This design was run with modified .lib files in place of the original ASAP7 PDK's. Gate delays, capacitances and power were changed (see the excerpt below), so these are not the results of the original ASAP7. The PDK's .lef, .gds and wire RC files are unchanged.

**src/rtl/event_tx.sv**
```systemverilog
// event_tx: buffers filtered events in a FIFO and serializes each as a start/data/even-parity/stop frame, LSB first
module event_tx #(
  parameter int COORD_W      = 2,
  parameter int FIFO_DEPTH   = 4,
  parameter int CLKS_PER_BIT = 4
) (
  input  logic                          clk,
  input  logic                          rst,
  input  logic                          ev_valid,
  input  logic [COORD_W-1:0]            ev_x,
  input  logic [COORD_W-1:0]            ev_y,
  input  logic [COORD_W-1:0]            ev_t,
  input  logic [COORD_W-1:0]            ev_p,
  output logic                          ev_ready,
  output logic                          tx_serial,
  output logic                          tx_busy,
  output logic [$clog2(FIFO_DEPTH):0]   fifo_level,
  output logic [7:0]                    drop_count
);
  localparam int D  = 4 * COORD_W;
  localparam int AW = $clog2(FIFO_DEPTH);
  localparam int LW = AW + 1;
  localparam int TW = CLKS_PER_BIT > 1 ? $clog2(CLKS_PER_BIT) : 1;
  localparam int BW = $clog2(D);
  typedef enum logic [2:0] {IDLE, START, DATA, PARITY, STOP} state_t;
  state_t          state;
  logic [D-1:0]    mem [FIFO_DEPTH];
  logic [AW-1:0]   wr_ptr, rd_ptr;
  logic [D-1:0]    shift;
  logic            par;
  logic [TW-1:0]   timer;
  logic [BW-1:0]   bit_idx;
  logic            full, empty, push, pop, bit_end;
  assign full     = fifo_level == LW'(FIFO_DEPTH);
  assign empty    = fifo_level == '0;
  assign push     = ev_valid && !full;
  assign pop      = state == IDLE && !empty;
  assign bit_end  = timer == TW'(CLKS_PER_BIT - 1);
  assign ev_ready = !full;
  assign tx_busy  = state != IDLE;
  always_ff @(posedge clk)
    if (push) mem[wr_ptr] <= {ev_x, ev_y, ev_t, ev_p};
  always_ff @(posedge clk) begin
    if (rst) begin
      state      <= IDLE;
      tx_serial  <= 1'b1;
      fifo_level <= '0;
      drop_count <= '0;
      wr_ptr     <= '0;
      rd_ptr     <= '0;
      timer      <= '0;
      bit_idx    <= '0;
      shift      <= '0;
      par        <= 1'b0;
    end else begin
      if (push) wr_ptr <= wr_ptr + AW'(1);
      if (pop) rd_ptr <= rd_ptr + AW'(1);
      fifo_level <= fifo_level + LW'(push) - LW'(pop);
      if (ev_valid && full && drop_count != 8'hff) drop_count <= drop_count + 8'd1;
      timer <= (state == IDLE || bit_end) ? '0 : timer + TW'(1);
      case (state)
        IDLE: begin
          tx_serial <= !pop;
          if (pop) begin
            shift <= mem[rd_ptr];
            par   <= ^mem[rd_ptr];
            state <= START;
          end
        end
        START: if (bit_end) begin
          state     <= DATA;
          tx_serial <= shift[0];
          bit_idx   <= '0;
        end
        DATA: if (bit_end) begin
          if (bit_idx == BW'(D - 1)) begin
            state     <= PARITY;
            tx_serial <= par;
          end else begin
            bit_idx   <= bit_idx + BW'(1);
            shift     <= shift >> 1;
            tx_serial <= shift[1];
          end
        end
        PARITY: if (bit_end) begin
          state     <= STOP;
          tx_serial <= 1'b1;
        end
        STOP: if (bit_end) state <= IDLE;
        default: state <= IDLE;
      endcase
    end
  end
endmodule

```
**config.mk**
```make
export PLATFORM = asap7
export DESIGN_NAME = event_tx
export DESIGN_NICKNAME = d
export VERILOG_FILES = /design/src/rtl/event_tx.sv
export SDC_FILE = /design/constraint.sdc
export NUM_CORES = 1
export LEC_CHECK = 0
export ABC_AREA = 1
export BC_NLDM_LIB_FILES = /design/modified/asap7sc7p5t_AO_RVT_FF_nldm_211120.lib /design/modified/asap7sc7p5t_INVBUF_RVT_FF_nldm_220122.lib /design/modified/asap7sc7p5t_OA_RVT_FF_nldm_211120.lib /design/modified/asap7sc7p5t_SIMPLE_RVT_FF_nldm_211120.lib /design/modified/asap7sc7p5t_SEQ_RVT_FF_nldm_220123.lib
export BUFFER_PORTS_ARGS = -buffer_cell BUFx2_ASAP7_75t_R
export CORE_MARGIN = 1.2
export CORE_UTILIZATION = 45
export CORNER = BC
export DETAILED_ROUTE_END_ITERATION = 6
export SYNTH_ARGS = -nofsm -noshare
export SYNTH_HDL_FRONTEND = slang
export SYNTH_SLANG_ARGS = --single-unit
```
**constraint.sdc**
```tcl
# times in ps, capacitances in fF
create_clock -name clk -period 190 [get_ports clk]
set_input_delay 9.5 -clock clk [delete_from_list [all_inputs] [get_ports clk]]
set_output_delay 9.5 -clock clk [all_outputs]
set_load 5 [all_outputs]
```
**asap7_excerpts/config.mk**
```make
# Excerpt of asap7/config.mk
# The design's config.mk overrides what is set with ?=.
export DONT_USE_CELLS          = *x1p*_ASAP7* *xp*_ASAP7*
export DONT_USE_CELLS          += SDF* ICG*
export IO_PLACER_H             ?= M4
export IO_PLACER_V             ?= M5
export PLACE_DENSITY ?= 0.60
export MIN_ROUTING_LAYER       ?= M2
export MIN_CLK_ROUTING_LAYER   ?= M4
export MAX_ROUTING_LAYER       ?= M7
```
**asap7_excerpts/tech.lef**
```lef
# Excerpt of asap7/lef/asap7_tech_1x_201209.lef
LAYER M1
  TYPE ROUTING ;
  DIRECTION VERTICAL ;
  PITCH 0.036 ;
  WIDTH 0.018 ;
END M1
LAYER M2
  TYPE ROUTING ;
  DIRECTION HORIZONTAL ;
  WIDTH 0.018 ;
  PITCH 0.045 0.036 ;
END M2
LAYER M3
  TYPE ROUTING ;
  DIRECTION VERTICAL ;
  PITCH 0.036 ;
  WIDTH 0.018 ;
END M3
LAYER M4
  TYPE ROUTING ;
  DIRECTION HORIZONTAL ;
  PITCH 0.048 ;
  WIDTH 0.024 ;
END M4
LAYER M5
  TYPE ROUTING ;
  DIRECTION VERTICAL ;
  PITCH 0.048 ;
  WIDTH 0.024 ;
END M5
LAYER M6
  TYPE ROUTING ;
  DIRECTION HORIZONTAL ;
  PITCH 0.064 ;
  WIDTH 0.032 ;
END M6
LAYER M7
  TYPE ROUTING ;
  DIRECTION VERTICAL ;
  PITCH 0.064 ;
  WIDTH 0.032 ;
  TYPE ROUTING ;
  DIRECTION VERTICAL ;
END M7
# Excerpt of asap7/lef/asap7sc7p5t_28_R_1x_220121a.lef
SITE asap7sc7p5t
  CLASS CORE ;
  SIZE 0.054 BY 0.270 ;
END asap7sc7p5t
```
**asap7_excerpts/setRC.tcl**
```tcl
# Excerpt of asap7/setRC.tcl
# kohm/um and fF/um, for estimates until the routed wires are extracted.
set_layer_rc -layer M2 -resistance 4.62311E-02 -capacitance 1.84542E-01
set_layer_rc -layer M3 -resistance 3.63251E-02 -capacitance 1.53955E-01
set_layer_rc -layer M4 -resistance 2.03083E-02 -capacitance 1.89434E-01
set_layer_rc -layer M5 -resistance 1.93005E-02 -capacitance 1.71593E-01
set_layer_rc -layer M6 -resistance 1.18619E-02 -capacitance 1.76146E-01
set_layer_rc -layer M7 -resistance 1.25311E-02 -capacitance 1.47030E-01
set_wire_rc -signal -resistance 3.23151E-02 -capacitance 1.73323E-01
set_wire_rc -clock -resistance 5.13971E-02 -capacitance 1.44549E-01
```
**asap7_excerpts/modified/cells.lib**
```liberty
/* Modified .lib (not the original ASAP7 values) */
/* An excerpt, not the whole library; the values are the modified ones that the flow read. It holds,
   for a selection of cell families, the type with the most total area after synthesis of the first
   run. It also covers part of the worst setup path after layout of the first run. Some of that
   path's arcs have their delay table, with only the index points near the path's slews and loads.
   Of an arc's conditions, only those that set its delay on the path are kept. The other tables are
   samples, cut to their first index points. Units and nominal conditions, the same in each file,
   are given once. Everything else is left out. */
/* /design/modified/asap7sc7p5t_AO_RVT_FF_nldm_211120.lib (modified) */
library (asap7sc7p5t_AO_RVT_FF_nldm_211120) {
  delay_model : table_lookup;
  capacitive_load_unit (1,ff);
  leakage_power_unit : "1pW";
  time_unit : "1ps";
  voltage_unit : "1V";
  nom_voltage : 0.77;
  lu_table_template (delay_template_7x7_x1) {
    variable_1 : input_net_transition;
    variable_2 : total_output_net_capacitance;
  }
  cell (AOI21x1_ASAP7_75t_R) {
    area : 0.11664;
    leakage_power () {
      value : 79.9847;
    }
    pin (Y) {
      direction : output;
      function : "(!A1 * !B) + (!A2 * !B)";
      timing () {
        related_pin : "B";
        timing_sense : negative_unate;
        timing_type : combinational;
        when : "(A1 * !A2)";
        cell_fall (delay_template_7x7_x1) {
          index_1 ("10, 20, 40, 80");
          index_2 ("2.88, 5.76");
          values ( \
            "8.09272, 11.9778", \
            "10.2496, 14.3107", \
            "13.2528, 18.4895", \
            "16.9409, 24.0269" \
          );
        }
      }
    }
    pin (A1) {
      direction : input;
      capacitance : 1.11581;
    }
    pin (A2) {
      direction : input;
      capacitance : 0.980793;
    }
    pin (B) {
      direction : input;
      capacitance : 1.11746;
    }
  }
}
/* /design/modified/asap7sc7p5t_INVBUF_RVT_FF_nldm_220122.lib (modified) */
library (asap7sc7p5t_INVBUF_RVT_FF_nldm_211120) {
  lu_table_template (delay_template_7x7_x1) {
    variable_1 : input_net_transition;
    variable_2 : total_output_net_capacitance;
  }
  cell (BUFx3_ASAP7_75t_R) {
    area : 0.08748;
    leakage_power () {
      value : 116.114;
    }
    pin (Y) {
      direction : output;
      function : "A";
      timing () {
        related_pin : "A";
        timing_sense : positive_unate;
        timing_type : combinational;
        cell_rise (delay_template_7x7_x1) {
          index_1 ("5, 10, 20");
          index_2 ("1.44, 2.88, 5.76");
          values ( \
            "9.27928, 10.6166, 12.9348", \
            "10.5022, 11.8221, 14.1315", \
            "12.6604, 13.996, 16.3155" \
          );
        }
      }
    }
    pin (A) {
      direction : input;
      capacitance : 0.665772;
    }
  }
  cell (INVx1_ASAP7_75t_R) {
    area : 0.04374;
    leakage_power () {
      value : 31.9639;
    }
    pin (Y) {
      direction : output;
      function : "!A";
    }
    pin (A) {
      direction : input;
      capacitance : 0.526461;
    }
  }
  cell (INVx4_ASAP7_75t_R) {
    area : 0.08748;
    pin (Y) {
      direction : output;
      function : "!A";
      timing () {
        related_pin : "A";
        timing_sense : negative_unate;
        timing_type : combinational;
        cell_fall (delay_template_7x7_x1) {
          index_1 ("20, 40, 80");
          index_2 ("2.88, 5.76");
          values ( \
            "6.13189, 8.55217", \
            "7.67244, 10.942", \
            "9.49242, 13.8072" \
          );
        }
      }
    }
    pin (A) {
      direction : input;
      capacitance : 1.99684;
    }
  }
}
/* /design/modified/asap7sc7p5t_OA_RVT_FF_nldm_211120.lib (modified) */
library (asap7sc7p5t_OA_RVT_FF_nldm_211120) {
  lu_table_template (delay_template_7x7_x1) {
    variable_1 : input_net_transition;
    variable_2 : total_output_net_capacitance;
  }
  power_lut_template (power_template_7x7_x1) {
    variable_1 : input_transition_time;
    variable_2 : total_output_net_capacitance;
  }
  cell (OA21x2_ASAP7_75t_R) {
    area : 0.10206;
    leakage_power () {
      value : 112.473;
    }
    pin (Y) {
      direction : output;
      function : "(A1 * B) + (A2 * B)";
      timing () {
        related_pin : "A1";
        timing_sense : positive_unate;
        timing_type : combinational;
        cell_rise (delay_template_7x7_x1) {
          index_1 ("5, 10, 20");
          index_2 ("1.44, 2.88, 5.76");
          values ( \
            "9.31026, 10.8166, 13.397", \
            "10.1802, 11.687, 14.2653", \
            "11.8481, 13.3394, 15.9124" \
          );
        }
      }
      internal_power () {
        related_pin : "B";
        when : "(!A1 * A2)";
        rise_power (power_template_7x7_x1) {
          index_1 ("5, 10");
          index_2 ("1.44, 2.88, 5.76");
          values ( \
            "0.143715, 0.150366, 0.157777", \
            "0.13981, 0.146019, 0.153824" \
          );
        }
      }
    }
    pin (A1) {
      direction : input;
      capacitance : 0.568888;
    }
    pin (A2) {
      direction : input;
      capacitance : 0.596611;
    }
    pin (B) {
      direction : input;
      capacitance : 0.585415;
    }
  }
}
/* /design/modified/asap7sc7p5t_SIMPLE_RVT_FF_nldm_211120.lib (modified) */
library (asap7sc7p5t_SIMPLE_RVT_FF_nldm_250407) {
  lu_table_template (delay_template_7x7) {
    variable_1 : input_net_transition;
    variable_2 : total_output_net_capacitance;
  }
  power_lut_template (power_template_7x7) {
    variable_1 : input_transition_time;
    variable_2 : total_output_net_capacitance;
  }
  cell (AND2x4_ASAP7_75t_R) {
    area : 0.1458;
    pin (Y) {
      direction : output;
      function : "(A * B)";
      timing () {
        related_pin : "A";
        timing_sense : positive_unate;
        timing_type : combinational;
        cell_rise (delay_template_7x7) {
          index_1 ("5, 10");
          index_2 ("2.88, 5.76");
          values ( \
            "14.3007, 16.8242", \
            "15.2851, 17.8091" \
          );
        }
      }
    }
    pin (A) {
      direction : input;
      capacitance : 0.947764;
    }
    pin (B) {
      direction : input;
      capacitance : 0.913332;
    }
  }
  cell (AND3x1_ASAP7_75t_R) {
    area : 0.08748;
    cell_leakage_power : 65.7719;
    leakage_power () {
      value : 65.7719;
    }
    pin (Y) {
      direction : output;
      function : "(A * B * C)";
    }
    pin (A) {
      direction : input;
      capacitance : 0.54879;
    }
    pin (B) {
      direction : input;
      capacitance : 0.514455;
    }
    pin (C) {
      direction : input;
      capacitance : 0.54215;
    }
  }
  cell (FAx1_ASAP7_75t_R) {
    area : 0.20412;
    cell_leakage_power : 229.779;
    leakage_power () {
      value : 229.779;
    }
    pin (CON) {
      direction : output;
      function : "(!A * !B) + (!A * !CI) + (!B * !CI)";
    }
    pin (SN) {
      direction : output;
      function : "(A * B * !CI) + (A * !B * CI) + (!A * B * CI) + (!A * !B * !CI)";
      timing () {
        related_pin : "CI";
        timing_sense : non_unate;
        timing_type : combinational;
        cell_fall (delay_template_7x7) {
          index_1 ("5, 10");
          index_2 ("0.72, 1.44");
          values ( \
            "19.426, 26.1848", \
            "20.4521, 27.2492" \
          );
        }
      }
    }
    pin (A) {
      direction : input;
      capacitance : 2.00241;
    }
    pin (B) {
      direction : input;
      capacitance : 2.19714;
    }
    pin (CI) {
      direction : input;
      capacitance : 1.61826;
    }
  }
  cell (NAND2x1_ASAP7_75t_R) {
    area : 0.08748;
    cell_leakage_power : 70.8321;
    leakage_power () {
      value : 70.8321;
    }
    pin (Y) {
      direction : output;
      function : "(!A) + (!B)";
      internal_power () {
        related_pin : "B";
        rise_power (power_template_7x7) {
          index_1 ("5, 10");
          index_2 ("0.72, 1.44");
          values ( \
            "0.240863, 0.263341", \
            "0.219681, 0.239183" \
          );
        }
      }
    }
    pin (A) {
      direction : input;
      capacitance : 0.960292;
    }
    pin (B) {
      direction : input;
      capacitance : 0.961689;
    }
  }
  cell (NAND2x2_ASAP7_75t_R) {
    area : 0.1458;
    pin (Y) {
      direction : output;
      function : "(!A) + (!B)";
      timing () {
        related_pin : "B";
        timing_sense : negative_unate;
        timing_type : combinational;
        cell_rise (delay_template_7x7) {
          index_1 ("5, 10");
          index_2 ("1.44, 2.88, 5.76, 11.52");
          values ( \
            "6.65968, 8.86461, 13.0548, 21.1762", \
            "8.31912, 10.544, 14.7541, 22.9297" \
          );
        }
      }
    }
    pin (A) {
      direction : input;
      capacitance : 1.86819;
    }
    pin (B) {
      direction : input;
      capacitance : 1.97737;
    }
  }
  cell (NOR2x1_ASAP7_75t_R) {
    area : 0.08748;
    cell_leakage_power : 55.5062;
    leakage_power () {
      value : 55.5062;
    }
    pin (Y) {
      direction : output;
      function : "(!A * !B)";
      timing () {
        related_pin : "A";
        timing_sense : negative_unate;
        timing_type : combinational;
        cell_rise (delay_template_7x7) {
          index_1 ("10, 20");
          index_2 ("0.72, 1.44");
          values ( \
            "8.90717, 11.0766", \
            "10.6545, 13.241" \
          );
        }
      }
    }
    pin (A) {
      direction : input;
      capacitance : 0.936918;
    }
    pin (B) {
      direction : input;
      capacitance : 0.949603;
    }
  }
  cell (OR3x1_ASAP7_75t_R) {
    area : 0.08748;
    cell_leakage_power : 58.9734;
    leakage_power () {
      value : 58.9734;
    }
    pin (Y) {
      direction : output;
      function : "(A) + (B) + (C)";
      timing () {
        related_pin : "A";
        timing_sense : positive_unate;
        timing_type : combinational;
        cell_rise (delay_template_7x7) {
          index_1 ("5, 10, 20");
          index_2 ("0.72, 1.44, 2.88");
          values ( \
            "10.385, 12.5487, 16.6044", \
            "11.8479, 14.0144, 18.0779", \
            "13.8461, 16.0439, 20.163" \
          );
        }
      }
    }
    pin (A) {
      direction : input;
      capacitance : 0.575252;
    }
    pin (B) {
      direction : input;
      capacitance : 0.539605;
    }
    pin (C) {
      direction : input;
      capacitance : 0.568716;
    }
  }
  cell (XOR2x2_ASAP7_75t_R) {
    area : 0.16038;
    cell_leakage_power : 121.444;
    leakage_power () {
      value : 121.444;
    }
    pin (Y) {
      direction : output;
      function : "(A * !B) + (!A * B)";
      timing () {
        related_pin : "A";
        timing_sense : non_unate;
        timing_type : combinational;
        cell_rise (delay_template_7x7) {
          index_1 ("10, 20");
          index_2 ("1.44, 2.88, 5.76");
          values ( \
            "16.7244, 18.4872, 21.4825", \
            "18.4616, 20.2259, 23.2231" \
          );
        }
      }
    }
    pin (A) {
      direction : input;
      capacitance : 0.926118;
    }
    pin (B) {
      direction : input;
      capacitance : 1.00602;
    }
  }
}
/* /design/modified/asap7sc7p5t_SEQ_RVT_FF_nldm_220123.lib (modified) */
library (asap7sc7p5t_SEQ_RVT_FF_nldm_220123) {
  lu_table_template (delay_template_7x7) {
    variable_1 : input_net_transition;
    variable_2 : total_output_net_capacitance;
  }
  power_lut_template (passive_power_template_7x1) {
    variable_1 : input_transition_time;
  }
  cell (DFFHQNx1_ASAP7_75t_R) {
    area : 0.2916;
    leakage_power () {
      value : 197.414;
    }
    pin (QN) {
      direction : output;
      function : "IQN";
      timing () {
        related_pin : "CLK";
        timing_sense : non_unate;
        timing_type : rising_edge;
        cell_fall (delay_template_7x7) {
          index_1 ("10, 20");
          index_2 ("2.88, 5.76");
          values ( \
            "27.1499, 32.731", \
            "28.8571, 34.4401" \
          );
        }
      }
    }
    pin (CLK) {
      direction : input;
      capacitance : 0.433268;
      internal_power () {
        when : "(!D * !QN)";
        fall_power (passive_power_template_7x1) {
          index_1 ("5, 10");
          values ( \
            "0.452562, 0.448909" \
          );
        }
      }
    }
    pin (D) {
      direction : input;
      capacitance : 0.51572;
    }
    ff (IQN,IQNN) {
      clocked_on : "CLK";
      next_state : "!D";
    }
  }
}
```
Results with the modified .lib:
# --- Yosys cells after proc, flatten, opt, wreduce, memory -nomap -nowiden ---
# Memory sizes are Yosys's and may differ from the RTL's. A register that Yosys moved wholly into a read port is not among the register bits.
# Cells that the tools add are included.
totals:
  mem_count: 1
  output_inout_bits: 14
  in_bits: 11
  elab_cells: 77
  ram_bits: 32
  ff_bits: 33
classes:
  reduce_logical: 21
  muxes: 23
  add_sub_neg: 7
  n_eq_ne: 15
mem_list:
  columns: ["name", "depth", "word_bits", "read_ports", "rd_clocked_by_memory_dff", "wr", "line", "text"]
  rows:
  - ["mem", 4, 8, 1, 1, 1, "27", "logic [D-1:0] mem [FIFO_DEPTH];"]
ops:
  columns: ["operator", "count"]
  rows:
  - ["3-bit 2-to-1 mux", 8]
  - ["8-bit 2-to-1 mux", 3]
  - ["8-bit case mux with 2 select lines", 1]
  - ["3-bit case mux with 5 select lines", 1]
  - ["2-bit inequality test, second input constant", 7]
  - ["4-bit AND reduction", 3]
  - ["3-bit equality test, second input constant", 3]
  - ["8-bit by 1-bit adder with 8-bit output, second input constant", 1]
  - ["8-bit inequality test, second input constant", 1]
  - ["8-bit XOR reduction", 1]
  - ["2-bit by 1-bit adder with 2-bit output, second input constant", 3]
  - ["3-bit by 2-bit equality test with 1-bit output, second input constant", 2]
  - ["3-bit zero test", 2]
  - ["1-bit 2-to-1 mux", 6]
  - ["3-bit case mux with 2 select lines", 1]
  - ["6-bit AND reduction", 1]
  - ["1-bit logical AND", 4]
  - ["2-bit 2-to-1 mux", 2]
  - ["1-bit case mux with 4 select lines", 1]
  - ["2-bit nonzero test", 2]
  - ["4-bit nonzero test", 1]
  - ["3-bit by 1-bit adder with 3-bit output", 1]
  - ["3-bit by 1-bit adder with 3-bit output, second input constant", 1]
  - ["3-bit by 1-bit equality test with 1-bit output, second input constant", 1]
  - ["7 further kinds", 9]

# --- Depth between registers and ports, before layout ---
# Gate-level depths: netlist of the first run.
depth:
  word_depth: 5
  ltp_mapped: 11

# --- Worst setup path after synthesis of the first run ---
# OpenSTA, ideal clock, no wires.
synth_path:
  path_type: "reg2reg"
  from: "register state[2]"
  to: "register fifo_level[1]"
  synth_period_minus_slack_ps: 163.9
  setup_slack_ps: 26.1
  t_arrival_ps: 154.6
  path_stages_with_launch: 9
  path_cell_list: "DFFHQNx1 > NAND2x2 > INVx4 > NAND2x2 > AOI21x1 > XOR2x2 > AND2x4 > FAx1 > NOR2x1"
synth_between:
  elab_chain_cells: 3
synth_rtl:
  columns: ["item", "line", "text"]
  rows:
  - ["from (decl)", "26", "state_t state;"]
  - ["from (signal assigned)", "45", "state <= IDLE;"]
  - ["from (signal assigned)", "67", "state <= START;"]
  - ["from (signal assigned)", "71", "state <= DATA;"]
  - ["3-bit zero test", "37", "assign pop = state == IDLE && !empty;"]
  - ["1-bit logical AND", "37", null]
  - ["3-bit by 1-bit subtractor with 3-bit output", "58", "fifo_level <= fifo_level + LW'(push) - LW'(pop);"]
  - ["to (signal assigned)", "58", null]
  - ["to (decl)", "17", "output logic [$clog2(FIFO_DEPTH):0] fifo_level,"]
# Every way passes these cells.
# A chain may end at the register's enable or synchronous reset.

# --- Worst setup path in the final report of the first run ---
# Same ends and word-level chain as after synthesis.

# --- The excerpt's cells in the synthesized netlist of the first run ---
synth_cell_usage:
  columns: ["cell_type", "count", "total_area_um2"]
  rows:
  - ["DFFHQNx1", 67, 19.537]
  - ["NAND2x1", 63, 5.511]
  - ["OA21x2", 49, 5.001]
  - ["NOR2x1", 34, 2.974]
  - ["INVx1", 52, 2.274]
  - ["AOI21x1", 19, 2.216]
  - ["XOR2x2", 10, 1.604]
  - ["NAND2x2", 4, 0.583]
  - ["BUFx3", 6, 0.525]
  - ["AND3x1", 4, 0.350]
  - ["FAx1", 1, 0.204]
  - ["OR3x1", 2, 0.175]
  - ["AND2x4", 1, 0.146]
  - ["INVx4", 1, 0.087]
  - ["other types (14)", 94, 10.396]
  - ["all cells", 407, 51.584]

# --- Slew, load and delay along the final worst setup path of the first run ---
# With extracted wires. A load is pins plus wire; the timer also models wire resistance, so a delay can differ from the table's value at that load.
layout_path_start:
  path_type: "reg2reg"
  launch_clk_at_ps: 35.4
layout_arcs:
  columns: ["cell_type", "pins", "edge_in_out", "input_wire_delay_ps", "input_transition_ps", "fanout", "load_fF", "arc_delay_ps"]
  rows:
  - ["DFFHQNx1", "CLK to QN", "rise to fall", 0.0, 12.2, 5, 4.99, 31.4]
  - ["NAND2x2", "A to Y", "fall to rise", 0.4, 23.1, 5, 6.93, 22.1]
  - ["INVx4", "A to Y", "rise to fall", 0.7, 30.0, 3, 3.55, 7.4]
  - ["NAND2x2", "B to Y", "fall to rise", 0.3, 9.8, 6, 4.94, 13.3]
  - ["AOI21x1", "B to Y", "rise to fall", 0.3, 25.2, 4, 3.63, 12.1]
  - ["XOR2x2", "A to Y", "fall to rise", 0.2, 17.9, 2, 2.18, 18.9]
  - ["AND2x4", "A to Y", "rise to rise", 0.2, 7.6, 2, 3.70, 15.5]
  - ["FAx1", "CI to SN", "rise to fall", 0.2, 9.9, 1, 1.08, 23.8]
  - ["NOR2x1", "A to Y", "fall to rise", 0.1, 19.2, 1, 0.62, 10.1]
layout_path_end:
  t_arrival_ps: 192.5
  required_time_ps: 219.6
  setup_slack_ps: 27.1

Results with the modified .lib:
==> results.txt, run 1 <==
The run finished with clean final reports. In this run the worst hold path is classified as in -> reg. Registers are responsible for 27.0% of the overall power. Cell with the most instances on the worst path: NAND2x2_ASAP7_75t_R. In this run, the number of DRC markers left after iteration 0 of detailed routing was 45.

The transition time of the tightest slew-check pin is 73.8 ps. After routing, the total negative slack on setup checks comes to 0 ps. The latest clock arrival within the worst-skew pair was 35 ps. The flip-flop and latch count after synthesis works out to 67. Routability congestion estimate: 0.508.

The netlist area before placement came out at 51.6 µm². The design internal power is 0.00139 W. The pin count of the biggest net entering global routing is 20, and the endpoint arrival time on the critical path is 192 ps. Number of H-tree branching levels: 3. The switching part of the total power works out to 45.3%. Cell count of the worst reg-to-reg path: 8. The maximum fanout count along the critical path is 6, and the die boundary width is 13.1 µm. For this run, the total global-route usage over all layers was measured as 6.27%. For this configuration, the core starts out at a cell density of 46.0%. The number of global-route vias before repair was 3109. The total stage count of the critical path is 8. In this run the worst setup path terminates at fifo_level[1]. Prior to clock tree synthesis, the placed netlist has a worst setup slack of 25.5 ps. The per-cell routed wire length was 1.54 µm; the areal power density over the cells was 43700 nW/µm². The slack of the worst reg-to-reg path came out at 27 ps. The count of buffer and inverter cells on the critical path is 1, and the wire length of the first global-routing pass is 1.38 mm. The floorplan has 39 rows. In this run the tightest slew margin relative to its limit is 76.9%. The synthesis-to-layout area growth came out at 12.6%.

The post-route netlist has 31.4% of its cells at a drive strength greater than 1. The tools report the final count of pins violating max slew as 0. The final setup violation count came out at 0.

The number of input and output port buffers inserted was 24. The tools report the endpoint of the lowest-slack register-to-register path as fifo_level[1]. STA classifies the critical path startpoint as a register.

The via density per instance came out at 6.13. The logs give 0 for the number of design rule violations left after detail routing and 112 µm² for the area of the core. In the finished design, the share of the clock period the worst path needs comes to 85.7%.

Synthesis produced a netlist whose cell count is 407. The post-synthesis net count came out at 419. On the critical path the largest part of the delay comes from simple AND/OR/NAND/NOR gates.

In this run, the clock network consumes 14.4% of the power. The tools report the cell at the root of the clock tree as BUFx4_ASAP7_75t_R. Traced cell by cell, the critical path runs through NAND2x2 -> INVx4 -> NAND2x2 -> AOI21x1 -> XOR2x2 -> AND2x4 -> FAx1 -> NOR2x1.

For the clock skew, the log shows 1.81 ps. The pre-antenna-repair detailed-routing pass consisted of 2 iterations. The distinct cell type count of the synthesized netlist is 28, and the leakage component of the power is 36.7 nW. The count of clock tree sinks came out at 67. For the worst setup path, the data required time is 220 ps.

The average instance in the mapped netlist occupies 0.127 µm². The tools report the core occupancy in the finished layout as 51.9%. The routed design has 822 µm of wire. Subtracting the final worst setup slack from the clock period gives 163 ps.

The count of placed standard cells in the final layout, fillers left out is 533, and the clock slew at the register clock pins of the worst setup and hold paths is 12 ps. The run gives 37.9% as the sequential area share after synthesis. The critical path starts at state[2]. The delay of the slowest critical-path stage works out to 31 ps. The chip height was 13.1 µm; the number of nets at the end of the flow was 463. The run gives 590 µm as the detailed placer's ending HPWL. Across all setup checks in the final design, the least slack found is 27.1 ps. Maximum vdd ir drop: 16000 µV. Type of the worst setup path: reg -> reg. The number of I/O pins came out at 25. Counting the buffers created by CTS gives 9. Max-cap violations in this run came to 0. The library cell contributing the largest single delay on the critical path was DFFHQNx1_ASAP7_75t_R. TritonCTS built the clock tree. No sink is reached through more buffers than the 2 on the longest clock path. Worst reg2reg path startpoint: state[2].

The detail route stage leaves a number of antenna-violating nets equal to 0. Across all layers, the routed design uses 3268 vias. Combinational logic burns 58.6% of the power. STA classifies the critical path endpoint as a register.

The count of warnings emitted by yosys is 1, and the number of diodes added for antenna fixing is 0. The tools report the final hold violation count as 0. Hold is met by 2.99 ps. The remaining global-route overflow was 0. The number of placed instances, taps included came out at 501. The tools report the maximum clock frequency as 6140 MHz. For this design the total switching power over the nets is 0.00115 W. Setup repair after global routing left no endpoint under its margin.

The floorplan step defined a die boundary enclosing 172 µm².
-- power groups by stage --
stage | sequential [W] | clock [W] | combinational (W)
2_1_floorplan | 0.000679 | 0 | 0.00138
3_3_place_gp | 0.000695 | 0 | 0.00148
3_5_place_dp | 0.000695 | 0 | 0.00149
4_1_cts | 0.000686 | 0.000372 | 0.00150
5_1_grt | 0.000697 | 0.000386 | 0.00158
6_report | 0.000684 | 0.000366 | 0.00149
-- kinds of logic after synthesis --
group | Yosys count | share of synthesized area, %
buffers and inverters | 74 | 7.86
AND/OR/NAND/NOR | 116 | 20.7
adder cells (fa/ha/maj) | 1 | 0.396
flip-flops | 67 | 37.9
AO/OA/AOI/OAI | 138 | 29.7
XOR/XNOR | 11 | 3.42
-- flip-flops by register name (all words and copies together) (netlist names), named ones only --
| name | count |
|---|---|
| state | 3 |
| mem | 32 |
| fifo_level | 3 |
| wr_ptr | 2 |
| bit_idx | 3 |
| tx_serial | 1 |
| rd_ptr | 2 |
| shift | 8 |
| par | 1 |
| drop_count | 8 |
| timer | 2 |
-- cell type report --
cell class / count / area [µm²]
fillers: 635 / 53.9
multi-input cells: 266 / 28.0
flip-flops and latches: 67 / 19.5
repair buffers: 48 / 3.60
inverters: 59 / 2.73
well taps: 78 / 2.27
clock buffers: 14 / 1.91
clock inverters: 1 / 0.0437
-- worst reg2reg max path, delay by kind of cell, from the launching register on --
kind | cells | stage delay, ps
buffers and inverters | 1 | 8
AO/OA/AOI/OAI | 1 | 12
AND/OR/NAND/NOR | 4 | 62
flip-flops | 1 | 31
XOR/XNOR | 1 | 19
adder cells (fa/ha/maj) | 1 | 24
-- worst min-delay path by stage --
stage              from       endpoint  slack [ps]  cells after the start
2_1_floorplan   ev_p[0]      mem[0][0]          12                      1
3_3_place_gp    ev_p[1]      mem[2][1]          22                      2
3_5_place_dp    ev_p[1]      mem[2][1]          22                      2
4_1_cts         ev_p[1]      mem[2][1]           2                      4
5_1_grt         ev_p[1]      mem[2][1]           2                      4
6_report       ev_valid  drop_count[0]           3                      5
-- Yosys cell counts --
cell / number / area (µm²)
AO21x1_ASAP7_75t_R: 21 / 1.84
NAND2x1_ASAP7_75t_R: 63 / 5.51
NAND2x2_ASAP7_75t_R: 4 / 0.583
NOR2x1_ASAP7_75t_R: 34 / 2.97
BUFx2_ASAP7_75t_R: 7 / 0.510
AOI211x1_ASAP7_75t_R: 3 / 0.525
AOI21x1_ASAP7_75t_R: 19 / 2.22
XOR2x2_ASAP7_75t_R: 10 / 1.60
OA31x2_ASAP7_75t_R: 1 / 0.219
OA21x2_ASAP7_75t_R: 49 / 5.00
AND3x1_ASAP7_75t_R: 4 / 0.350
OR3x1_ASAP7_75t_R: 2 / 0.175
BUFx3_ASAP7_75t_R: 6 / 0.525
OA211x2_ASAP7_75t_R: 1 / 0.117
AND4x1_ASAP7_75t_R: 1 / 0.102
FAx1_ASAP7_75t_R: 1 / 0.204
AND2x2_ASAP7_75t_R: 3 / 0.262
OAI22x1_ASAP7_75t_R: 10 / 1.46
NOR2x2_ASAP7_75t_R: 4 / 0.583
INVx2_ASAP7_75t_R: 5 / 0.292
INVx1_ASAP7_75t_R: 52 / 2.27
OAI21x1_ASAP7_75t_R: 34 / 3.97
XNOR2x2_ASAP7_75t_R: 1 / 0.160
INVx4_ASAP7_75t_R: 1 / 0.0875
AND2x4_ASAP7_75t_R: 1 / 0.146
INVx3_ASAP7_75t_R: 1 / 0.0729
DFFHQNx1_ASAP7_75t_R: 67 / 19.5
BUFx6f_ASAP7_75t_R: 2 / 0.292
-- placed cells by master, fill, tap and decap left out --
cell type              n
AND2x4_ASAP7_75t_R     1
AND2x2_ASAP7_75t_R     3
INVx3_ASAP7_75t_R      1
OA211x2_ASAP7_75t_R    1
AO21x1_ASAP7_75t_R    21
OAI21x1_ASAP7_75t_R   34
AND3x1_ASAP7_75t_R     4
XNOR2x2_ASAP7_75t_R    1
OR3x1_ASAP7_75t_R      2
NOR2x1_ASAP7_75t_R    34
NAND2x1_ASAP7_75t_R   63
AND4x1_ASAP7_75t_R     1
INVx4_ASAP7_75t_R      1
XOR2x2_ASAP7_75t_R    10
BUFx2_ASAP7_75t_R     41
BUFx12_ASAP7_75t_R     2
BUFx8_ASAP7_75t_R      3
NOR2x2_ASAP7_75t_R     4
INVx2_ASAP7_75t_R      5
OA21x2_ASAP7_75t_R    49
INVx1_ASAP7_75t_R     53
OAI22x1_ASAP7_75t_R   10
BUFx3_ASAP7_75t_R      7
OA31x2_ASAP7_75t_R     1
BUFx4_ASAP7_75t_R      9
NAND2x2_ASAP7_75t_R    4
FAx1_ASAP7_75t_R       1
DFFHQNx1_ASAP7_75t_R  67
AOI211x1_ASAP7_75t_R   3
AOI21x1_ASAP7_75t_R   19
-- what timing repair did --
item,in CTS,in global routing
resized for setup,0,0
endpoints found under the hold margin,37,0
hold buffers,17,0
setup buffers,0,0
-- per-stage QoR --
| stage | cell area [µm²] | power, W |
|---|---|---|
| after floorplan | 51.6 | 0.00206 |
| after global placement | 54.9 | 0.00217 |
| after detailed placement | 54.9 | 0.00219 |
| after CTS | 58.1 | 0.00256 |
| after global routing | 58.1 | 0.00266 |
| final | 58.1 | 0.00254 |
-- per-layer routing --
layer	track usage, %	up-vias	routed length (µm)	part of all wire, %
M1	-	1396	-	-
M2	15.0	1761	365	44
M3	11.9	89	385	47
M4	1.49	22	46	5.6
M5	2.38	0	24	2.9
M6	0	0	0	0
M7	0	-	0	0
(Power assumes the default switching activity.)
==> run 2, diff against run 1 <==
--- a/config.mk
+++ b/config.mk
@@ -12,6 +12,8 @@
 export CORE_UTILIZATION = 45
 export CORNER = BC
 export DETAILED_ROUTE_END_ITERATION = 6
+export REMOVE_ABC_BUFFERS = 1
+export SKIP_LAST_GASP = 1
 export SYNTH_ARGS = -nofsm -noshare
 export SYNTH_HDL_FRONTEND = slang
 export SYNTH_SLANG_ARGS = --single-unit
==> constraint.sdc (replaced) <==
# times in ps, capacitances in fF
create_clock -name clk -period 190 [get_ports clk]
set_input_delay 57 -clock clk [delete_from_list [all_inputs] [get_ports clk]]
set_output_delay 57 -clock clk [all_outputs]
set_load 5 [all_outputs]
Results with the modified .lib:
==> run 2 against run 1 <==
Register-to-register slack hardly changed. Critical endpoint is now tx_busy. Sequential cell count unchanged. Clock-buffer cell count is the same. Clock skew increased by 0.60 ps. Setup slack lost 18 ps. Clock power rose by 26%. Sequential share of layout area grew 0.20 points. Fmax is 10% lower. Sequential power barely moved.
==> results.txt, run 2 (synthesis gave the netlist of run 1 again) <==
The run finished with clean final reports. In the final layout, the registers with the most flip-flops are mem (32), drop_count (8), shift (8). In this run the static leakage power is 36.9 nW. Summed over all nets, wire length on M3 after detailed routing comes to 365 µm.

After detailed routing, the average wire length per cell comes to 1.53 µm. The run gives 124 ps as the endpoint arrival time on the critical path. Leaving out fill and tap cells, the most frequent cells in the layout are DFFHQNx1_ASAP7_75t_R, NAND2x1_ASAP7_75t_R, INVx1_ASAP7_75t_R, OA21x2_ASAP7_75t_R. The die boundary width was 13.1 µm. The tools report the critical path capture point type as an output pin. The capture point of the worst path was tx_busy. The type of the worst setup path was reg -> out.

The tools report the power consumption as 0.00263 W. Leaving out fill and tap cells, the most frequent cell in the layout is DFFHQNx1_ASAP7_75t_R. Counting every sink on the clock net gives 67. The number of diodes added for antenna fixing came out at 0. At the worst endpoint, the required time is 133 ps. The via density per instance is 6.12. In this run the tool buffered the top-level ports with 24 buffer cells.

Entering global routing, the biggest net connects 20 pins. In the routed design, unresolved DRC markers number 0. The core region is 112 µm². The logs give 20800 µV for the maximum vdd ir drop and 5510 MHz for the maximum clock frequency. Dividing total power by cell area gives a power density of 45600 nW/µm². The finished cells cover 57.8 µm². For the pin with the worst max-slew slack, the measured transition is 65.1 ps. The via count of the routed design is 3182, and the max-slew headroom at the worst pin is 79.7%. TritonCTS built the clock tree.

The run gives 55.0 µm² as the cell area after placement. In this run the critical register-to-register path is launched from state[2]. The slack of the worst reg-to-reg path is 27 ps, and the final hold violation count is 0. The synthesis-to-layout area growth is 12.0%, and the number of H-tree branching levels is 3.

For this block, wires on M2 add up to 367 µm. The worst setup path is launched from a register. Gates resized during post-CTS repair numbered 0.

The flip-flop count of the largest register after layout works out to 32. The cell count of the worst reg-to-reg path works out to 8. The number of maximum-capacitance violations is 0.

The tools report the final count of pins violating max slew as 0. At the end of routability-driven placement, the weighted congestion stood at 0.511. Setup repair after global routing left no endpoint under its margin. Wires add up to 793 µm.

The first global-routing pass estimated 1.34 mm of wire. The number of cells on the worst hold path works out to 1. Across the routed clock network, the largest skew measured is 2.41 ps. The chip height was 13.1 µm. Setup violations remaining at the end of the flow were counted as 0.

In the final design database the tool counted 449 nets. The largest register by flop count was mem. In this run the worst path has a maximum fanout of 6.

The routed design could run at a clock period as short as 181 ps. For this configuration, the core starts out at a cell density of 46.0%. For this run, the detailed router's first-pass iteration total came to 3.

The M4 wirelength from detailed routing is 35 µm, and the number of I/O pins is 25. The die covers 172 µm². The final setup TNS was 0 ps.

The run gives 9 as the number of buffers created by CTS. The tree is rooted in a BUFx4_ASAP7_75t_R. The final cycle utilization of the critical path is 95.4%.

The critical path startpoint was state[2]. The count of nets left with antenna violations once routing finished came out at 0. In the final layout, the share of cells above drive strength 1 is 29.6%.

The logs give 3031 for the number of global-route vias before repair and 19.5 µm² for the total area of sequential cells. In this run the core area contains 39 standard-cell rows. Classification of the worst-slack hold path: reg -> reg.

Summed over all layers, the global routing overflow is 0. The clock slew at the register clock pins of the worst setup and hold paths works out to 13 ps. The layout has 598 filler cells.

The tools report the number of buffers on the longest clock path as 2. The multi-input combinational cells in the finished layout cover a total of 28.0 µm². Across every metal layer, demand over resource in global routing totals 6.14%. In this run, the number of DRC markers left after iteration 0 of detailed routing was 42.

The tools report the endpoint of the lowest-slack register-to-register path as shift[7]. The detailed placer's ending HPWL was 589 µm; the latest clock arrival within the worst-skew pair was 36 ps.
[run 2: changes by cell type in the layout (fill, tap and decap cells not counted)]
cell                change
INVx4_ASAP7_75t_R       +1
BUFx2_ASAP7_75t_R      -17
BUFx8_ASAP7_75t_R       -2
BUFx3_ASAP7_75t_R       +3
INVx3_ASAP7_75t_R       +1
INVx1_ASAP7_75t_R       -1
BUFx24_ASAP7_75t_R      +2
[run 2: metrics by stage]
step | instances | setup WS [ps] | util (%) | hold WS [ps]
global placement | 502 | 27.7 | 49.1 | 24.0
CTS | 518 | 0.139 | 51.4 | 24.2
floorplan | 392 | 20.0 | - | 22.9
detailed placement | 502 | 25.8 | 49.1 | 24.2
global route | 520 | 3.19 | 51.6 | 25.0
finish | 520 | 8.66 | 51.6 | 24.1
[run 2: power breakdown]
group | total (W) | internal [W] | switching [W]
clock | 0.000462 | 0.000277 | 0.000184
sequential | 0.000682 | 0.000544 | 0.000138
combinational | 0.00149 | 0.000647 | 0.000841
total | 0.00263 | 0.00147 | 0.00116
[run 2: worst max-delay path, cell delays in order, from the launching register on]
cell                  delay (ps)
DFFHQNx1_ASAP7_75t_R          32
NAND2x2_ASAP7_75t_R           16
INVx4_ASAP7_75t_R              6
NAND2x2_ASAP7_75t_R           13
BUFx2_ASAP7_75t_R             19
[run 2: area by class of cell]
cell class / count / area share [%]
Clock buffer: 14 / 4.22
Clock inverter: 2 / 0.278
Inverter: 59 / 4.72
Multi-Input combinational cell: 266 / 48.5
Sequential cell: 67 / 33.8
Tap cell: 78 / 3.94
Timing Repair Buffer: 34 / 4.54
[run 2: per-layer routing]
| metal | GRT usage, % | share of wire [%] |
|---|---|---|
| M2 | 14.4 | 46 |
| M6 | 0 | 0 |
| M7 | 0 | 0 |
| M4 | 1.98 | 4.4 |
| M5 | 2.29 | 3.2 |
| M3 | 11.5 | 46 |
[run 2: worst min-delay path by stage]
stage          slack (ps)       endpoint          start
3_5_place_dp           24  drop_count[7]  drop_count[7]
6_report               24  drop_count[7]  drop_count[7]
2_1_floorplan          23  drop_count[7]  drop_count[7]
4_1_cts                24  drop_count[7]  drop_count[7]
3_3_place_gp           24  drop_count[7]  drop_count[7]
5_1_grt                25  drop_count[7]  drop_count[7]
[run 2: repair_timing]
action | in CTS | in global routing
hold buffers | 0 | 0
setup buffers | 0 | 2
endpoints found under the setup margin | 0 | 1
==> run 3, diff against run 2 <==
--- a/config.mk
+++ b/config.mk
@@ -8,7 +8,6 @@
 export ABC_AREA = 1
 export BC_NLDM_LIB_FILES = /design/modified/asap7sc7p5t_AO_RVT_FF_nldm_211120.lib /design/modified/asap7sc7p5t_INVBUF_RVT_FF_nldm_220122.lib /design/modified/asap7sc7p5t_OA_RVT_FF_nldm_211120.lib /design/modified/asap7sc7p5t_SIMPLE_RVT_FF_nldm_211120.lib /design/modified/asap7sc7p5t_SEQ_RVT_FF_nldm_220123.lib
 export BUFFER_PORTS_ARGS = -buffer_cell BUFx2_ASAP7_75t_R
-export CORE_MARGIN = 1.2
 export CORE_UTILIZATION = 45
 export CORNER = BC
 export DETAILED_ROUTE_END_ITERATION = 6
Results with the modified .lib:
==> run 3 against run 2 <==
Critical path type unchanged. Highest routed layer unchanged. Routed wire length shrank 1.5%. First-iteration DRC count up 9.5%. Core utilization fell by 0.72 points. Total power is 4.6% lower. Sequential share of layout area up 0.48 points. Clock power down 26%. Largest power group unchanged. Register-to-register slack hardly changed.
==> results.txt, run 3 (synthesis gave the netlist of run 1 again) <==
The switching part of the total power was 45.9%. Final design area excluding fillers: 56.9 µm². For the final routed database, the setup TNS stands at 0 ps.

0 antenna diodes ended up in the layout. Data on the critical path arrives at its endpoint at 124 ps. In the global route stage, overall resource usage came out at 6.39%. After detailed routing, the number of remaining DRC violations is 0.

In this run, post-CTS hold repair placed 0 buffers. CTS saw 67 sinks. The number of H-tree branching levels was 3.

The tools report the final count of pins violating max slew as 0. The largest registers in the layout are mem (32), drop_count (8), shift (8). In this run the cell area measured after placement is 55.0 µm². For this run, the top clock speed supported by timing is 5520 MHz.

The clock share of power came out at 13.6%. The most critical setup path has its startpoint at state[2]. Largest register by flop count: mem. The internal power of the cells totals 0.00136 W. The number of cells on the worst hold path is 1, and the cell count of the worst reg-to-reg path is 8. In this design, the stage delay of the slowest critical-path cell is 31 ps.

The leakage component of the power came out at 36.1 nW. The kind of launch point of the worst setup path was a register. The path with the worst hold slack has its endpoint at drop_count[7]. Clock latency on the worst-skew pair, taken at its later pin, is 36 ps. Buffers inserted during clock tree synthesis total 9.

The most frequent standard cell in the layout excluding fill and tap cells was DFFHQNx1_ASAP7_75t_R. The first global-routing pass estimated 1.34 mm of wire. The routability congestion estimate came out at 0.502. Counting I/O delays and the setup requirement, the final critical path takes 181 ps. The final hold violation count came out at 0. The run gives 449 as the number of nets at the end of the flow. In this run the horizontal extent of the chip is 12.7 µm. Entering global routing, the biggest net connects 20 pins.

The highest layer touched by signal routing is M5. The logs give 0 for the number of maximum-capacitance violations and 614 for the count of fill cells added during filler insertion. The worst reg2reg path startpoint is state[2].

The starting density of the core was 46.0%. The critical path is of the reg -> out type. The setup check on the worst reg-to-reg path leaves a slack of 27 ps. STA classifies the critical path endpoint as an output pin. The final cycle utilization of the critical path was 95.4%. The run gives 3020 as the number of global-route vias before repair. In the routed layout, each cell is associated on average with a via count of 6.19. The number of buffers on the longest clock path is 2. TritonCTS built the clock tree.

Setup violations remaining at the end of the flow were counted as 0. For the pin with the worst max-slew slack, the measured transition is 63.5 ps. Clock-pin slew was measured on the worst setup and hold paths at 13 ps. The tightest min-delay check is of the reg -> reg type.

By instance count, the cell type seen most on the critical path is NAND2x2_ASAP7_75t_R. Library cell contributing the largest single delay on the critical path: DFFHQNx1_ASAP7_75t_R. The number of input and output port buffers inserted was 24. In the layout the commonest cells are DFFHQNx1_ASAP7_75t_R, NAND2x1_ASAP7_75t_R, INVx1_ASAP7_75t_R, OA21x2_ASAP7_75t_R. For this run, the share of the core covered by cells in the final layout is 50.8%. The run gives 781 µm as the final wirelength. Walking the worst path, the cells encountered are NAND2x2 -> INVx4 -> NAND2x2 -> BUFx2. During I/O placement, the number of pins put on the boundary was 25. The tools report the relative contribution of sequential cells to total power as 27.2%. The tools report the remaining global-route overflow as 0. Measured along the y axis, the die boundary spans 12.7 µm.

The per-cell routed wire length was 1.50 µm. In this run the critical register-to-register path is captured at shift[7]. Hold is met by 24.5 ps. The first detailed-routing pass ran for 2 iterations. The detailed placer's ending HPWL was 583 µm; the area of the core was 112 µm². The worst pin sits at a relative slew slack of 80.2%. The flow ran to the end, and the final reports show no timing, DRC or antenna violations. The run gives 342 µm as the wire length the detailed router placed on M2. The die covers 161 µm². The first routing iteration left 46 violations. From synthesis to final layout, the design area changed by 10.4%.

The fraction of final layout cells sized beyond drive strength 1 came out at 29.5%. In this run the most critical hold path is launched from drop_count[7]. The tools report the worst endpoint required time as 133 ps. The number of antenna-violating nets in the routed design is 0. The areal power density over the cells works out to 44100 nW/µm². Setup repair after global routing left no endpoint under its margin.

Summed over all nets, wire length on M4 after detailed routing comes to 45 µm. In this run the clock root is driven by a BUFx4_ASAP7_75t_R. In this run the worst path has a maximum fanout of 6. Combinational cells account for 59.3% of the total power. VDD sags by at most 14300 µV. The analysis attributes to net switching a power of 0.00115 W. The via count of the routed design came out at 3214.

The clock arrives with 2.67 ps of skew. The flip-flop count of the largest register after layout was 32. Total length of routed M3 wires: 369 µm. After floorplanning, the core was divided into 39 placement rows.
run 3: cell count changes in the layout (fill, tap and decap cells not counted), sizes merged:
cell	before	now
BUF	48	46
INV	61	62
run 3: timing repair:
item / CTS / global route
endpoints found under the setup margin: 0 / 1
setup buffers: 0 / 2
resized for setup: 0 / 0
run 3: layer usage:
metal	track usage [%]	vias up
M5	2.67	0
M6	0	0
M7	0	-
M1	-	1368
M4	2.12	30
M2	14.5	1720
M3	12.2	96
run 3: final cells by class:
type	count	area [µm²]	share of cell area [%]
Clock inverter	3	0.233	0.410
Timing Repair Buffer	34	2.62	4.61
Clock buffer	12	1.56	2.74
Sequential cell	67	19.5	34.3
Tap cell	78	2.27	3.99
Inverter	59	2.73	4.79
Multi-Input combinational cell	266	28.0	49.2
run 3: per-stage QoR:
| stage | power (W) | setup slack (ps) | cells |
|---|---|---|---|
| finish | 0.00251 | 8.79 | 519 |
| global route | 0.00263 | 2.63 | 519 |
| CTS | 0.00253 | 1.55 | 517 |
| detailed placement | 0.00218 | 26.1 | 502 |
| global placement | 0.00217 | 27.3 | 502 |
| floorplan | 0.00202 | 20.0 | 392 |
run 3: power by group through the flow:
stage                     registers (W)  clock network, W  logic, W
after detailed placement       0.000694                 0   0.00149
after global placement         0.000694                 0   0.00148
final                          0.000682          0.000341   0.00149
after global routing           0.000694          0.000366   0.00157
after CTS                      0.000683          0.000349   0.00149
after floorplan                0.000717                 0   0.00130
run 3: worst max-delay path by stage:
stage / to / slack (ps) / cells after the start
floorplan: par / 20 / 7
global placement: wr_ptr[1] / 27 / 6
detailed placement: wr_ptr[1] / 26 / 6
CTS: tx_busy / 2 / 4
global route: tx_busy / 3 / 4
finish: tx_busy / 9 / 4
run 3: critical path, delay by kind of cell (launching register included):
family | cells | cell delay (ps)
simple gates | 2 | 29
flops | 1 | 31
buf+inv | 2 | 25
